File: src/rtl/inst_loader.sv
// Boot-time instruction loader: parses a framed byte stream (magic, 16-bit word count,
// payload, checksum) and writes packed 32-bit words into instruction memory.
module inst_loader #(
  parameter int unsigned ADDR_WIDTH = 10,
  parameter logic [7:0]  MAGIC      = 8'hA5
) (
  input  logic        clock,
  input  logic        reset,
  input  logic [7:0]  rx_data,
  input  logic        rx_valid,
  output logic        rx_ready,
  output logic        mem_we,
  output logic [31:0] mem_addr,
  output logic [31:0] mem_wdata,
  output logic        cpu_hold,
  output logic        done,
  output logic        error
);

  typedef enum logic [2:0] {
    StIdle, StLenHi, StLenLo, StData, StCsum, StDone, StErr
  } state_e;

  state_e                state_d, state_q;
  logic [15:0]           count_d, count_q;
  logic [ADDR_WIDTH:0]   idx_d, idx_q;
  logic [ADDR_WIDTH:0]   idx_inc;
  logic [1:0]            bcnt_d, bcnt_q;
  logic [23:0]           word_d, word_q;
  logic [7:0]            csum_d, csum_q;
  logic                  we_d, we_q;
  logic [ADDR_WIDTH-1:0] addr_d, addr_q;
  logic [31:0]           wdata_d, wdata_q;
  logic                  hold_d, hold_q;
  logic                  done_d, done_q;
  logic                  err_d, err_q;
  logic                  rdy_q;
  logic                  take;
  logic [15:0]           len_full;

  assign take     = rx_valid && rdy_q;
  assign len_full = {count_q[15:8], rx_data};
  assign idx_inc  = idx_q + 1'b1;

  // Parse the frame one consumed byte at a time; the write strobe defaults low.
  always_comb begin
    state_d = state_q;
    count_d = count_q;
    idx_d   = idx_q;
    bcnt_d  = bcnt_q;
    word_d  = word_q;
    csum_d  = csum_q;
    we_d    = 1'b0;
    addr_d  = addr_q;
    wdata_d = wdata_q;
    hold_d  = hold_q;
    done_d  = done_q;
    err_d   = err_q;
    if (take) begin
      unique case (state_q)
        StIdle, StDone, StErr: begin
          if (rx_data == MAGIC) begin
            state_d = StLenHi;
            done_d  = 1'b0;
            err_d   = 1'b0;
            csum_d  = 8'h00;
            idx_d   = '0;
            bcnt_d  = 2'd0;
            hold_d  = 1'b1;
          end
        end
        StLenHi: begin
          count_d[15:8] = rx_data;
          state_d       = StLenLo;
        end
        StLenLo: begin
          count_d[7:0] = rx_data;
          if (32'(len_full) > (32'd1 << ADDR_WIDTH)) begin
            state_d = StErr;
            err_d   = 1'b1;
            hold_d  = 1'b0;
          end else if (len_full == 16'd0) begin
            state_d = StCsum;
          end else begin
            state_d = StData;
          end
        end
        StData: begin
          csum_d = csum_q + rx_data;
          bcnt_d = bcnt_q + 2'd1;
          if (bcnt_q == 2'd3) begin
            we_d    = 1'b1;
            wdata_d = {word_q, rx_data};
            addr_d  = idx_q[ADDR_WIDTH-1:0];
            idx_d   = idx_inc;
            if (32'(idx_inc) == 32'(count_q)) state_d = StCsum;
          end else begin
            word_d = {word_q[15:0], rx_data};
          end
        end
        StCsum: begin
          hold_d = 1'b0;
          if (rx_data == csum_q) begin
            state_d = StDone;
            done_d  = 1'b1;
          end else begin
            state_d = StErr;
            err_d   = 1'b1;
          end
        end
        default: state_d = StIdle;
      endcase
    end
  end

  // State registers; reset drops any partial word and clears every output.
  always_ff @(posedge clock or negedge reset) begin
    if (!reset) begin
      state_q <= StIdle;
      count_q <= '0;
      idx_q   <= '0;
      bcnt_q  <= '0;
      word_q  <= '0;
      csum_q  <= '0;
      we_q    <= 1'b0;
      addr_q  <= '0;
      wdata_q <= '0;
      hold_q  <= 1'b0;
      done_q  <= 1'b0;
      err_q   <= 1'b0;
      rdy_q   <= 1'b0;
    end else begin
      state_q <= state_d;
      count_q <= count_d;
      idx_q   <= idx_d;
      bcnt_q  <= bcnt_d;
      word_q  <= word_d;
      csum_q  <= csum_d;
      we_q    <= we_d;
      addr_q  <= addr_d;
      wdata_q <= wdata_d;
      hold_q  <= hold_d;
      done_q  <= done_d;
      err_q   <= err_d;
      rdy_q   <= 1'b1;
    end
  end

  // Outputs come straight from registers; byte address is the word index shifted by two.
  always_comb begin
    rx_ready  = rdy_q;
    mem_we    = we_q;
    mem_addr  = {{(30 - ADDR_WIDTH){1'b0}}, addr_q, 2'b00};
    mem_wdata = wdata_q;
    cpu_hold  = hold_q;
    done      = done_q;
    error     = err_q;
  end

endmodule

File: config.mk
export PLATFORM = ihp-sg13g2
export DESIGN_NAME = inst_loader
export DESIGN_NICKNAME = d
export VERILOG_FILES = /design/src/rtl/inst_loader.sv
export SDC_FILE = /design/constraint.sdc
export NUM_CORES = 1
export LEC_CHECK = 0
export BUFFER_PORTS_ARGS = -buffer_cell sg13g2_buf_2
export CORE_ASPECT_RATIO = 1.2
export CORE_UTILIZATION = 58
export CTS_CLUSTER_DIAMETER = 50
export CTS_CLUSTER_SIZE = 6
export DETAILED_ROUTE_END_ITERATION = 8
export PLACE_DENSITY = 0.82
export SLEW_MARGIN = 20
export SYNTH_ARGS = -nofsm -noshare
export SYNTH_HDL_FRONTEND = slang
export SYNTH_SLANG_ARGS = --single-unit
File: constraint.sdc
create_clock -name clock -period 1.69 [get_ports clock]
set_input_delay 0.2535 -clock clock [delete_from_list [all_inputs] [get_ports clock]]
set_output_delay 0.2535 -clock clock [all_outputs]
set_load 0.005 [all_outputs]
==> results.md, run 1 <==
- Result of the run: complete, but fails checks
- Failing checks: fanout limit
- Cell count after synthesis: between 500 and 600
- Yosys cell types: 37
- Layout cell share with drive strength beyond 1: 0.164
- ANT cells: 0
- Max-fanout violation count: 1
- Sequential area share after synthesis: 0.531
- Reg-to-Reg End: csum_q[7]$_DFFE_PN0P_
- Maximum VDD drop: 0.0158 V
- Largest cells by area after synthesis: dfrbpq_1 53%, mux2_1 14%, o21ai_1 4.5%
- Largest net degree at the start of global routing: 17
- Hold Crit Class: input port to flip-flop
- Simple-gate share of the synthesized area: 0.126
- CTS buffer count: 17
- CP arrival: between 1.5 and 2 ns
- Crit-path max FO: 8
- Compound-cell area share of the yosys netlist: 0.0884
- Max cap viols: 0
- Most used cell, CP: nand4_1
- Post-synthesis mux area share: 0.142
- XOR/XNOR share of the synthesized area: 0.0326
- Yosys top cell by area: dfrbpq_1
- Io pins: 80
- Cell with the most instances after synthesis: dfrbpq_1
- First-pass GRT wire length: about 29000 um
- FF-to-FF setup slack: 0.08 ns
- Clock Sinks: 111
- Vias in the first global route: between 4000 and 5000
- Vias per inst: between 6 and 7
- Logic pwr share: 0.184
- Synth Flop Type: dfrbpq_1
- Hold Slack: roughly 0.18 ns
- Reg clk slew, reported paths: ~0.03 ns
- Clock power frac: 0.240
- Clk Tree Root Cell: buf_8
- Fillers: just under 800
- Time the worst path needs with I/O delays and setup: between 1.5 and 2 ns
- CP required: approximately 1.9 ns
- DR iter-0 viols: about 400
- NumNets Final: around 650
- Critical path's largest stage delay: about 0.25 ns
- Hold_buf cts: 0
- Number of H-tree levels: 4
- Critical Path End Type: flip-flop
- Slew HR: 0.871
- Full die area: between 20000 and 30000 um^2
- Final Hold Fails: 0
- Top cell type's share of synthesized area: 0.531
- Routed len/inst: between 20 and 30 um
- TritonCTS clock tree: done
- Core ar.: between 15000 and 20000 um^2
- Routed WL: ~18000 um
- Detailed placement HPWL: ~14000 um
- Synth Warn #: 1
- First-pass iteration count of the detailed router: 5
- Setup Viol. Count Final: 0
- Static Leak: around 450 nW
- Sw Ratio: 0.217
- GR Overflow Total: 0
- Initial Util: 0.590
- Total power: 0.00881 W
- Initial antenna violation count: 0
- Port bufs: between 50 and 60
- Fmax: between 600 and 700 MHz
- WHS Endpoint: count_q[13]$_DFFE_PN0P_
- Most frequent cells after synthesis: 111 x dfrbpq_1, 78 x mux2_1, 51 x o21ai_1
- Clock Latency Late Sink: approximately 0.30 ns
- Slowest cell on crit path: dfrbpq_1
- Via Count: 4239
- Int Power: approximately 0.007 W
- N_taps: 0
- Reg-to-reg startpoint: csum_q[1]$_DFFE_PN0P_
- Power per cell area: 757 nW/um^2
- Largest family of logic cells by synthesized area: multiplexers
- Startpoint types: flip-flop
- Clock Skew: around 0.0073 ns
- Critical path cell sequence: nand4_1, nand4_1, buf_1, o21ai_1, nand4_1, buf_2, a221oi_1, nand2b_1, nand3_1, a22oi_1
- Hold path start: rx_data[5]
- DRT antenna net count: 0
- Worst-Margin Slew: 0.324 ns
- Slew Limit Fails: 0
- Area growth syn-to-layout: 13.5%
- DRC violations left: 0
- Die Span Y: 181 um
- R2R depth: 10
- Max clock buf depth: 2
- Mapped Avg Cell Area: around 19 um^2
- Part of the power in registers: 0.575
- Switching power: around 0.0019 W
- Rows: 38
- Mapped cell area: 10200 um^2
- Hold depth: 2
- Total GRT Usage: 0.0884
- Die extent in x: 156 um
- Final period util: 0.954
- Number of synthesized register bits: around 110
- Kind of critical path: flip-flop to flip-flop
- Final RePlAce weighted congestion: between 0.5 and 0.6
-- registers in the layout (all words and copies together), names as in the netlist --
register and cells:
rx_ready 1, addr_q 10, state_q 3, error 1, csum_q 8, mem_we 1
done 1, idx_q 11, count_q 16, mem_wdata 32, cpu_hold 1, bcnt_q 2
word_q 24
-- per-layer routing --
metal / up-vias / wire length, um / track usage
Metal1: 2111 / - / -
Metal2: 1960 / 9960 / 0.238
Metal3: 168 / 7290 / 0.125
Metal4: 0 / 973 / 0.000936
Metal5: - / 0 / 0
-- kinds of logic (layout without fill, tap and decap cells) --
group / after synthesis / in the layout
DFF: 111 / 111
and+or+nand+nor: 145 / 145
muxes: 80 / 80
xor gates and xnor gates: 23 / 23
buffers and inverters: 82 / 166
AOI/OAI and AO/OA: 93 / 93
other: 2 / 23
-- worst max-delay path: cells and delay by family, from the launching register on --
| family | cells | cell delay (ns) |
|---|---|---|
| and+or+nand+nor | 5 | 0.60 |
| AOI/OAI and AO/OA | 3 | 0.37 |
| DFF | 1 | 0.25 |
| buffers and inverters | 2 | 0.24 |
-- area by class of cell --
class	instances	area [um^2]	share of cell area
multi-input combinational	341	4010	0.345
clock inverter	1	5.44	0.000468
timing repair buffer	133	1180	0.101
clock buffer	17	749	0.0644
tie	23	167	0.0143
inverter	15	87.1	0.00749
sequential	111	5440	0.467
-- through the flow --
stage          std cells  cell area [um^2]  utilization  setup TNS [ns]  setup slack, ns
2_1_floorplan        557             10400            -               0            0.156
3_3_place_gp         617             10800        0.622               0           0.0955
3_5_place_dp         617             10800        0.622               0           0.0295
4_1_cts              635             11600        0.665               0           0.0471
5_1_grt              641             11600        0.670         -0.0680          -0.0531
6_report             641             11600        0.670               0           0.0783
-- worst max path at each step --
stage / from / end / slack, ns / cells past startpoint
5_1_grt: csum_q[1]$_DFFE_PN0P_ / csum_q[7]$_DFFE_PN0P_ / -0.05 / 10
4_1_cts: idx_q[0]$_DFFE_PN0P_ / state_q[2]$_DFFE_PN0P_ / 0.05 / 8
6_report: csum_q[1]$_DFFE_PN0P_ / csum_q[7]$_DFFE_PN0P_ / 0.08 / 10
3_3_place_gp: rx_data[2] / state_q[0]$_DFFE_PN0P_ / 0.1 / 9
2_1_floorplan: idx_q[1]$_DFFE_PN0P_ / state_q[2]$_DFFE_PN0P_ / 0.16 / 11
3_5_place_dp: rx_data[1] / error$_DFFE_PN0P_ / 0.03 / 8
-- cells in the final DEF, fill, tap and decap left out, types with 3 or more instances in the layout --
| cell type | Yosys | routed |
|---|---|---|
| inv_2 | 3 | 3 |
| nor2_1 | 31 | 31 |
| buf_2 | 7 | 66 |
| nor4_1 | 6 | 5 |
| nand2_2 | 2 | 3 |
| nand2b_1 | 12 | 12 |
| buf_4 | 6 | 5 |
| and2_1 | 6 | 6 |
| o21ai_1 | 51 | 51 |
| a21oi_1 | 24 | 24 |
| xor2_1 | 6 | 6 |
| nand3_1 | 19 | 19 |
| nand2_1 | 27 | 26 |
| nor2b_1 | 4 | 4 |
| mux2_1 | 78 | 78 |
| buf_1 | 46 | 60 |
| xnor2_1 | 17 | 17 |
| tielo | 1 | 22 |
| or2_1 | 3 | 3 |
| a22oi_1 | 4 | 4 |
| inv_1 | 12 | 13 |
| nor3_1 | 15 | 14 |
| a21o_1 | 12 | 12 |
| buf_16 | 2 | 17 |
| dfrbpq_1 | 111 | 111 |
| nand4_1 | 13 | 13 |
-- what timing repair did --
| item | CTS | global route |
|---|---|---|
| resized for setup | 0 | 3 |
| endpoints found under the setup margin | 0 | 7 |
| setup buffers | 0 | 6 |
| hold endpoints to repair | 0 | 0 |
-- power groups by stage --
| stage | registers, W | logic [W] | clock network (W) |
|---|---|---|---|
| CTS | 0.00507 | 0.00159 | 0.00215 |
| floorplan | 0.00489 | 0.00131 | 0 |
| global route | 0.00515 | 0.00179 | 0.00224 |
| detailed placement | 0.00509 | 0.00157 | 0 |
| finish | 0.00507 | 0.00162 | 0.00212 |
| global placement | 0.00506 | 0.00150 | 0 |
No activity file was read; power rests on OpenSTA's default activity.
==> run 2: changes to the inputs <==
--- a/config.mk
+++ b/config.mk
@@ -5,9 +5,10 @@
 export SDC_FILE = /design/constraint.sdc
 export NUM_CORES = 1
 export LEC_CHECK = 0
+export ABC_AREA = 1
 export BUFFER_PORTS_ARGS = -buffer_cell sg13g2_buf_2
 export CORE_ASPECT_RATIO = 1.2
-export CORE_UTILIZATION = 58
+export CORE_UTILIZATION = 57
 export CTS_CLUSTER_DIAMETER = 50
 export CTS_CLUSTER_SIZE = 6
 export DETAILED_ROUTE_END_ITERATION = 8
==> run 2 against run 1 <==
The flow still finishes with violations (fanout limit). Synthesized area fell by 8.6%. Clock power shrank 39%. Die area decreased by 5.6%. Fmax decreased by 0.70%. Final cell count is 6.6% higher. Clock skew shrank 0.00062 ns. Sequential power fell by 12%. Critical path depth rose by 2. Synthesized cell count increased by 6.3%.
==> results.md, run 2 <==
- Most frequent cells in the layout: 148 x nand2_1, 109 x dfrbpq_1, 93 x o21ai_1
- Kind of critical path: flip-flop to flip-flop
- N_taps: 0
- Max-fanout violation count: 1
- Fillers: ~800
- Mapped Avg Cell Area: about 16 um^2
- Number of synthesized register bits: ~110
- Total GRT Usage: 0.0835
- Max cap viols: 0
- Fmax: approximately 620 MHz
- Rows: 36
- Maximum VDD drop: 0.00505 V
- WP buf/inv: 1
- Unrepaired setup endpoints after global routing: yes
- Final RePlAce weighted congestion: 0.525
- Most frequent cells after synthesis: 150 x nand2_1, 111 x dfrbpq_1, 93 x o21ai_1
- Routed len/inst: between 20 and 25 um
- Yosys top cell by area: dfrbpq_1
- Clock Skew: ~0.0067 ns
- Final period util: 0.960
- GR Overflow Total: 0
- CP required: ~1.9 ns
- Vias in the first global route: a little over 4000
- First-pass GRT wire length: 25900 um
- Max FFs per register: 32
- Cell with the most instances after synthesis: nand2_1
- Initial antenna violation count: 0
- Routed WL: roughly 16000 um
- Top cell type's share of synthesized area: 0.581
- Slowest cell on crit path: dfrbpq_2
- ANT cells: 0
- Largest cells by area after synthesis: dfrbpq_1 58%, nand2_1 12%, o21ai_1 9.0%
- Detailed placement HPWL: between 10000 and 15000 um
- DRT antenna net count: 0
- Die extent in x: between 150 and 200 um
- Cell count after synthesis: between 500 and 600
- Full die area: roughly 27000 um^2
- FF-to-FF setup slack: approximately 0.067 ns
- Reg clk slew, reported paths: around 0.04 ns
- Final Hold Fails: 0
- Largest net degree at the start of global routing: 17
- Reg-to-Reg End: state_q[0]$_DFFE_PN0P_
- Critical path's largest stage delay: 0.21 ns
- Time the worst path needs with I/O delays and setup: between 1.5 and 2 ns
- DR iter-0 viols: around 170
- Clk Tree Root Cell: buf_4
- Number of H-tree levels: 4
- Power per cell area: 650 nW/um^2
- Worst-Margin Slew: around 0.34 ns
- CP delay by family, top: simple AND/OR/NAND/NOR gates
- Setup Viol. Count Final: 0
- Synth Warn #: 1
- Static Leak: 388 nW
- Sequential area share after synthesis: 0.581
- Startpoint types: flip-flop
- DRC violations left: 0
- Hold Crit Class: input port to async pin
- Die Span Y: 175 um
- Failing checks: fanout limit
- Via Count: approximately 4100
- Max clock buf depth: 2
- Hold_buf cts: 0
- Area of the multi-input gates: 3190 um^2
- Final worst slack: about 0.067 ns
- Slew Limit Fails: 0
- Yosys cell types: 26
- Layout cell share with drive strength beyond 1: 0.133
- Most common cell after layout, fill and taps aside: nand2_1
- Worst slack, placed: 0.0982 ns
- Total power: 0.00682 W
- First-pass iteration count of the detailed router: 4
- NumNets Final: roughly 700
- Most used cell, CP: nand2_2
- Critical path cell sequence: nand2_2, nor3_2, nand4_1, buf_2, nor3_2, xnor2_1, xor2_1, nand3_1, nand2_2, nand2_2, nand2_1, nand2_1
- Reg-to-reg startpoint: idx_q[1]$_DFFE_PN0P_
- Core ar.: roughly 16000 um^2
- Port bufs: 57
- Critical Path End Type: flip-flop
- Register Area: approximately 5400 um^2
- Crit path launch: idx_q[1]$_DFFE_PN0P_
- Clock Latency Late Sink: about 0.34 ns
- TritonCTS clock tree: done
- Slew HR: 0.863
- Synth Flop Type: dfrbpq_1
- Io pins: 80
- Clock Sinks: 111
- Area growth syn-to-layout: 11.9%
- Initial Util: 0.590
- Crit-path max FO: 5
- Vias per inst: between 5 and 6
- CTS buffer count: 17
- R2R depth: 12
- Mapped cell area: approximately 9400 um^2
- CP arrival: ~1.8 ns
- Result of the run: complete, but fails checks
run 2: power by group:
part	switching, W	internal, W
Clock	0.000573	0.000716
Sequential	0.000228	0.00424
Combinational	0.000634	0.000425
Total	0.00144	0.00538
run 2: logic make-up after synthesis:
kind of cell | after synthesis | synth area share
other | 2 | 0.00155
flip-flops | 111 | 0.581
XOR/XNOR | 20 | 0.0310
multiplexers | 10 | 0.0194
AO/OA/AOI/OAI | 108 | 0.107
AND/OR/NAND/NOR | 217 | 0.183
buffers and inverters | 102 | 0.0781
run 2: worst max-delay path by stage:
stage                             endpoint  depth (start not counted)
detailed placement  state_q[0]$_DFFE_PN0P_                         12
CTS                 state_q[0]$_DFFE_PN0P_                         12
finish              state_q[0]$_DFFE_PN0P_                         12
global placement    state_q[2]$_DFFE_PN0P_                         12
global route        state_q[0]$_DFFE_PN0P_                         12
floorplan           state_q[0]$_DFFE_PN0P_                         12
run 2: timing repair:
item,CTS,global route
gates resized for setup,0,6
endpoints found under the setup margin,0,3
setup buffers,0,2
endpoints found under the hold margin,0,0
run 2: area by class of cell:
class / instances / share of cell area
Timing Repair Buffer: 119 / 0.0932
Clock buffer: 17 / 0.0374
Multi-Input combinational cell: 355 / 0.304
Tie cell: 23 / 0.0159
Sequential cell: 111 / 0.519
Clock inverter: 1 / 0.000519
Inverter: 57 / 0.0296
run 2: per-stage QoR:
step                hold slack [ns]  std cells  TNS, ns  utilization  instance area (um^2)
floorplan                     0.266        591        0            -                  9510
global route                  0.180        683  -0.0840        0.660                 10500
global placement              0.275        663        0        0.633                 10100
CTS                           0.182        681        0        0.658                 10400
finish                        0.189        683        0        0.660                 10500
detailed placement            0.281        663        0        0.633                 10100
run 2: routing by layer:
metal	wire, um	part of all wire	track usage
Metal2	8740	0.54	0.224
Metal3	6620	0.41	0.123
Metal4	843	0.052	0
Metal5	10	0.00062	0
==> run 3: changes to the inputs <==
--- a/config.mk
+++ b/config.mk
@@ -6,13 +6,14 @@
 export NUM_CORES = 1
 export LEC_CHECK = 0
 export ABC_AREA = 1
-export BUFFER_PORTS_ARGS = -buffer_cell sg13g2_buf_2
 export CORE_ASPECT_RATIO = 1.2
-export CORE_UTILIZATION = 57
+export CORE_UTILIZATION = 62
 export CTS_CLUSTER_DIAMETER = 50
 export CTS_CLUSTER_SIZE = 6
 export DETAILED_ROUTE_END_ITERATION = 8
+export DONT_BUFFER_PORTS = 1
 export PLACE_DENSITY = 0.82
+export SETUP_SLACK_MARGIN = 0.3
 export SLEW_MARGIN = 20
 export SYNTH_ARGS = -nofsm -noshare
 export SYNTH_HDL_FRONTEND = slang
==> run 3 against run 2 <==
Final cell count down 6.9%. Clock skew down 0.0031 ns. Routed wire length down 1.5%. Critical path depth up 5. Clock power up 11%. The run still ends with fanout limit unresolved. Largest cell class unchanged. Setup slack better by 0.12 ns. Critical endpoint is now state_q[2]$_DFFE_PN0P_. Die area down 6.4%. Sequential share of layout area up 1.5 points.
==> results.md, run 3 (synthesis gave the netlist of run 2 again) <==
- Result of the run: complete, but fails checks
- Failing checks: fanout limit
- Most frequent cells in the layout: 125 x nand2_1, 104 x dfrbpq_1, 93 x o21ai_1
- Unrepaired setup endpoints after global routing: yes
- Slew Limit Fails: 0
- Startpoint types: flip-flop
- Final period util: 0.887
- Critical path cell sequence: buf_8, xor2_1, nand2_1, nor2_2, nand2_2, nor2_2, nand2_2, nor2_2, nand2_2, nor2_2, nand2_2, nor2_2, nand3_1, nand2_2, nand2_2, nand2_1, nand2_1
- Clock Latency Late Sink: 0.34 ns
- Critical Path End Type: flip-flop
- Fillers: 698
- Worst-Margin Slew: roughly 0.32 ns
- Initial antenna violation count: 0
- Die extent in x: between 100 and 150 um
- Crit path launch: idx_q[0]$_DFFE_PN0P_
- Fmax: approximately 670 MHz
- Hold_buf cts: 0
- DRT antenna net count: 0
- Total GRT Usage: 0.0868
- Critical path's largest stage delay: 0.20 ns
- Detailed placement HPWL: roughly 11000 um
- Core ar.: between 10000 and 15000 um^2
- Clock Skew: roughly 0.0035 ns
- Hold Crit Class: input port to async pin
- Most common cell after layout, fill and taps aside: nand2_1
- WP buf/inv: 1
- Reg-to-Reg End: state_q[2]$_DFFE_PN0P_
- Setup TNS: 0 ns
- CP arrival: 1.72 ns
- Area growth syn-to-layout: 8.95%
- GR Overflow Total: 0
- Routed WL: between 15000 and 20000 um
- Vias in the first global route: ~3800
- Crit-path max FO: 6
- CP required: about 1.9 ns
- Full die area: roughly 25000 um^2
- Number of H-tree levels: 4
- Power per cell area: between 600 and 700 nW/um^2
- First-pass GRT wire length: around 25000 um
- Setup Viol. Count Final: 0
- DRC violations left: 0
- Static Leak: 340 nW
- FF-to-FF setup slack: 0.19 ns
- Max FFs per register: 32
- Slew HR: 0.873
- Rows: 35
- Total power: a little under 0.007 W
- Initial Util: 0.633
- Final RePlAce weighted congestion: 0.515
- NumNets Final: 634
- Post-layout util: 0.689
- N_taps: 0
- Io pins: 80
- DR iter-0 viols: between 200 and 250
- CP delay by family, top: simple AND/OR/NAND/NOR gates
- Clk Tree Root Cell: buf_4
- Kind of critical path: flip-flop to flip-flop
- Maximum VDD drop: around 0.0053 V
- Max cap viols: 0
- Clock Sinks: roughly 110
- Reg clk slew, reported paths: 0.04 ns
- TritonCTS clock tree: done
- ANT cells: 0
- Die Span Y: about 170 um
- Slowest cell on crit path: dfrbpq_2
- Vias per inst: 6.08
- CTS buffer count: 17
- Largest net degree at the start of global routing: between 100 and 150
- Time the worst path needs with I/O delays and setup: around 1.5 ns
- Final Hold Fails: 0
- Routed len/inst: about 25 um
- R2R depth: 17
- Reg-to-reg startpoint: idx_q[0]$_DFFE_PN0P_
- Max clock buf depth: 2
- Via Count: between 3000 and 4000
- Most used cell, CP: nand2_2
- Port bufs: 0
- Hold Slack: 0.0222 ns
- Layout cell share with drive strength beyond 1: 0.129
- Max-fanout violation count: 1
- First-pass iteration count of the detailed router: 4
run 3: what timing repair did:
item | in CTS | in global routing
setup buffers | 22 | 4
setup endpoints to repair | 42 | 67
cloned | 0 | 0
pin swaps | 12 | 16
gates resized for setup | 13 | 38
run 3: metal layers:
metal   global-route usage  part of all wire  routed length [um]  vias to the layer above
Metal4             0.00314             0.038                 614                        0
Metal1                   -                 -                   -                     2000
Metal2               0.236              0.57                9120                     1755
Metal5                   0                 0                   0                        -
Metal3               0.123              0.39                6240                      111
run 3: worst max path at each step:
stage | cells past startpoint | to
2_1_floorplan | 12 | state_q[0]$_DFFE_PN0P_
3_3_place_gp | 11 | state_q[2]$_DFFE_PN0P_
3_5_place_dp | 13 | state_q[2]$_DFFE_PN0P_
4_1_cts | 15 | state_q[2]$_DFFE_PN0P_
5_1_grt | 17 | state_q[2]$_DFFE_PN0P_
6_report | 17 | state_q[2]$_DFFE_PN0P_
run 3: metrics by stage:
step / instances / setup WS [ns] / area, um^2
floorplan: 591 / 0.224 / 9520
global placement: 578 / 0.138 / 9330
detailed placement: 578 / 0.0111 / 9330
CTS: 632 / 0.197 / 10000
finish: 636 / 0.191 / 10200
global route: 636 / 0.0484 / 10200
run 3: worst register-to-register path, delay by kind of cell (launching register included):
kind                      cells  stage delay (ns)
buffers and inverters         1             0.08
and+or+nand+nor              15             0.97
DFF                           1             0.20
xor gates and xnor gates      1             0.14
run 3: power by group:
group | internal, W | switching (W) | total, W
Sequential | 0.00424 | 0.000250 | 0.00449
Combinational | 0.000403 | 0.000607 | 0.00101
Clock | 0.000809 | 0.000617 | 0.00143
Total | 0.00546 | 0.00147 | 0.00693
run 3: cell type report:
type / instances / area [um^2] / area share
Sequential cell: 111 / 5450 / 0.534
Multi-Input combinational cell: 355 / 3300 / 0.324
Clock buffer: 31 / 494 / 0.0484
Timing Repair Buffer: 58 / 459 / 0.0450
Inverter: 57 / 321 / 0.0315
Tie cell: 23 / 167 / 0.0164
Clock inverter: 1 / 5.44 / 0.000534
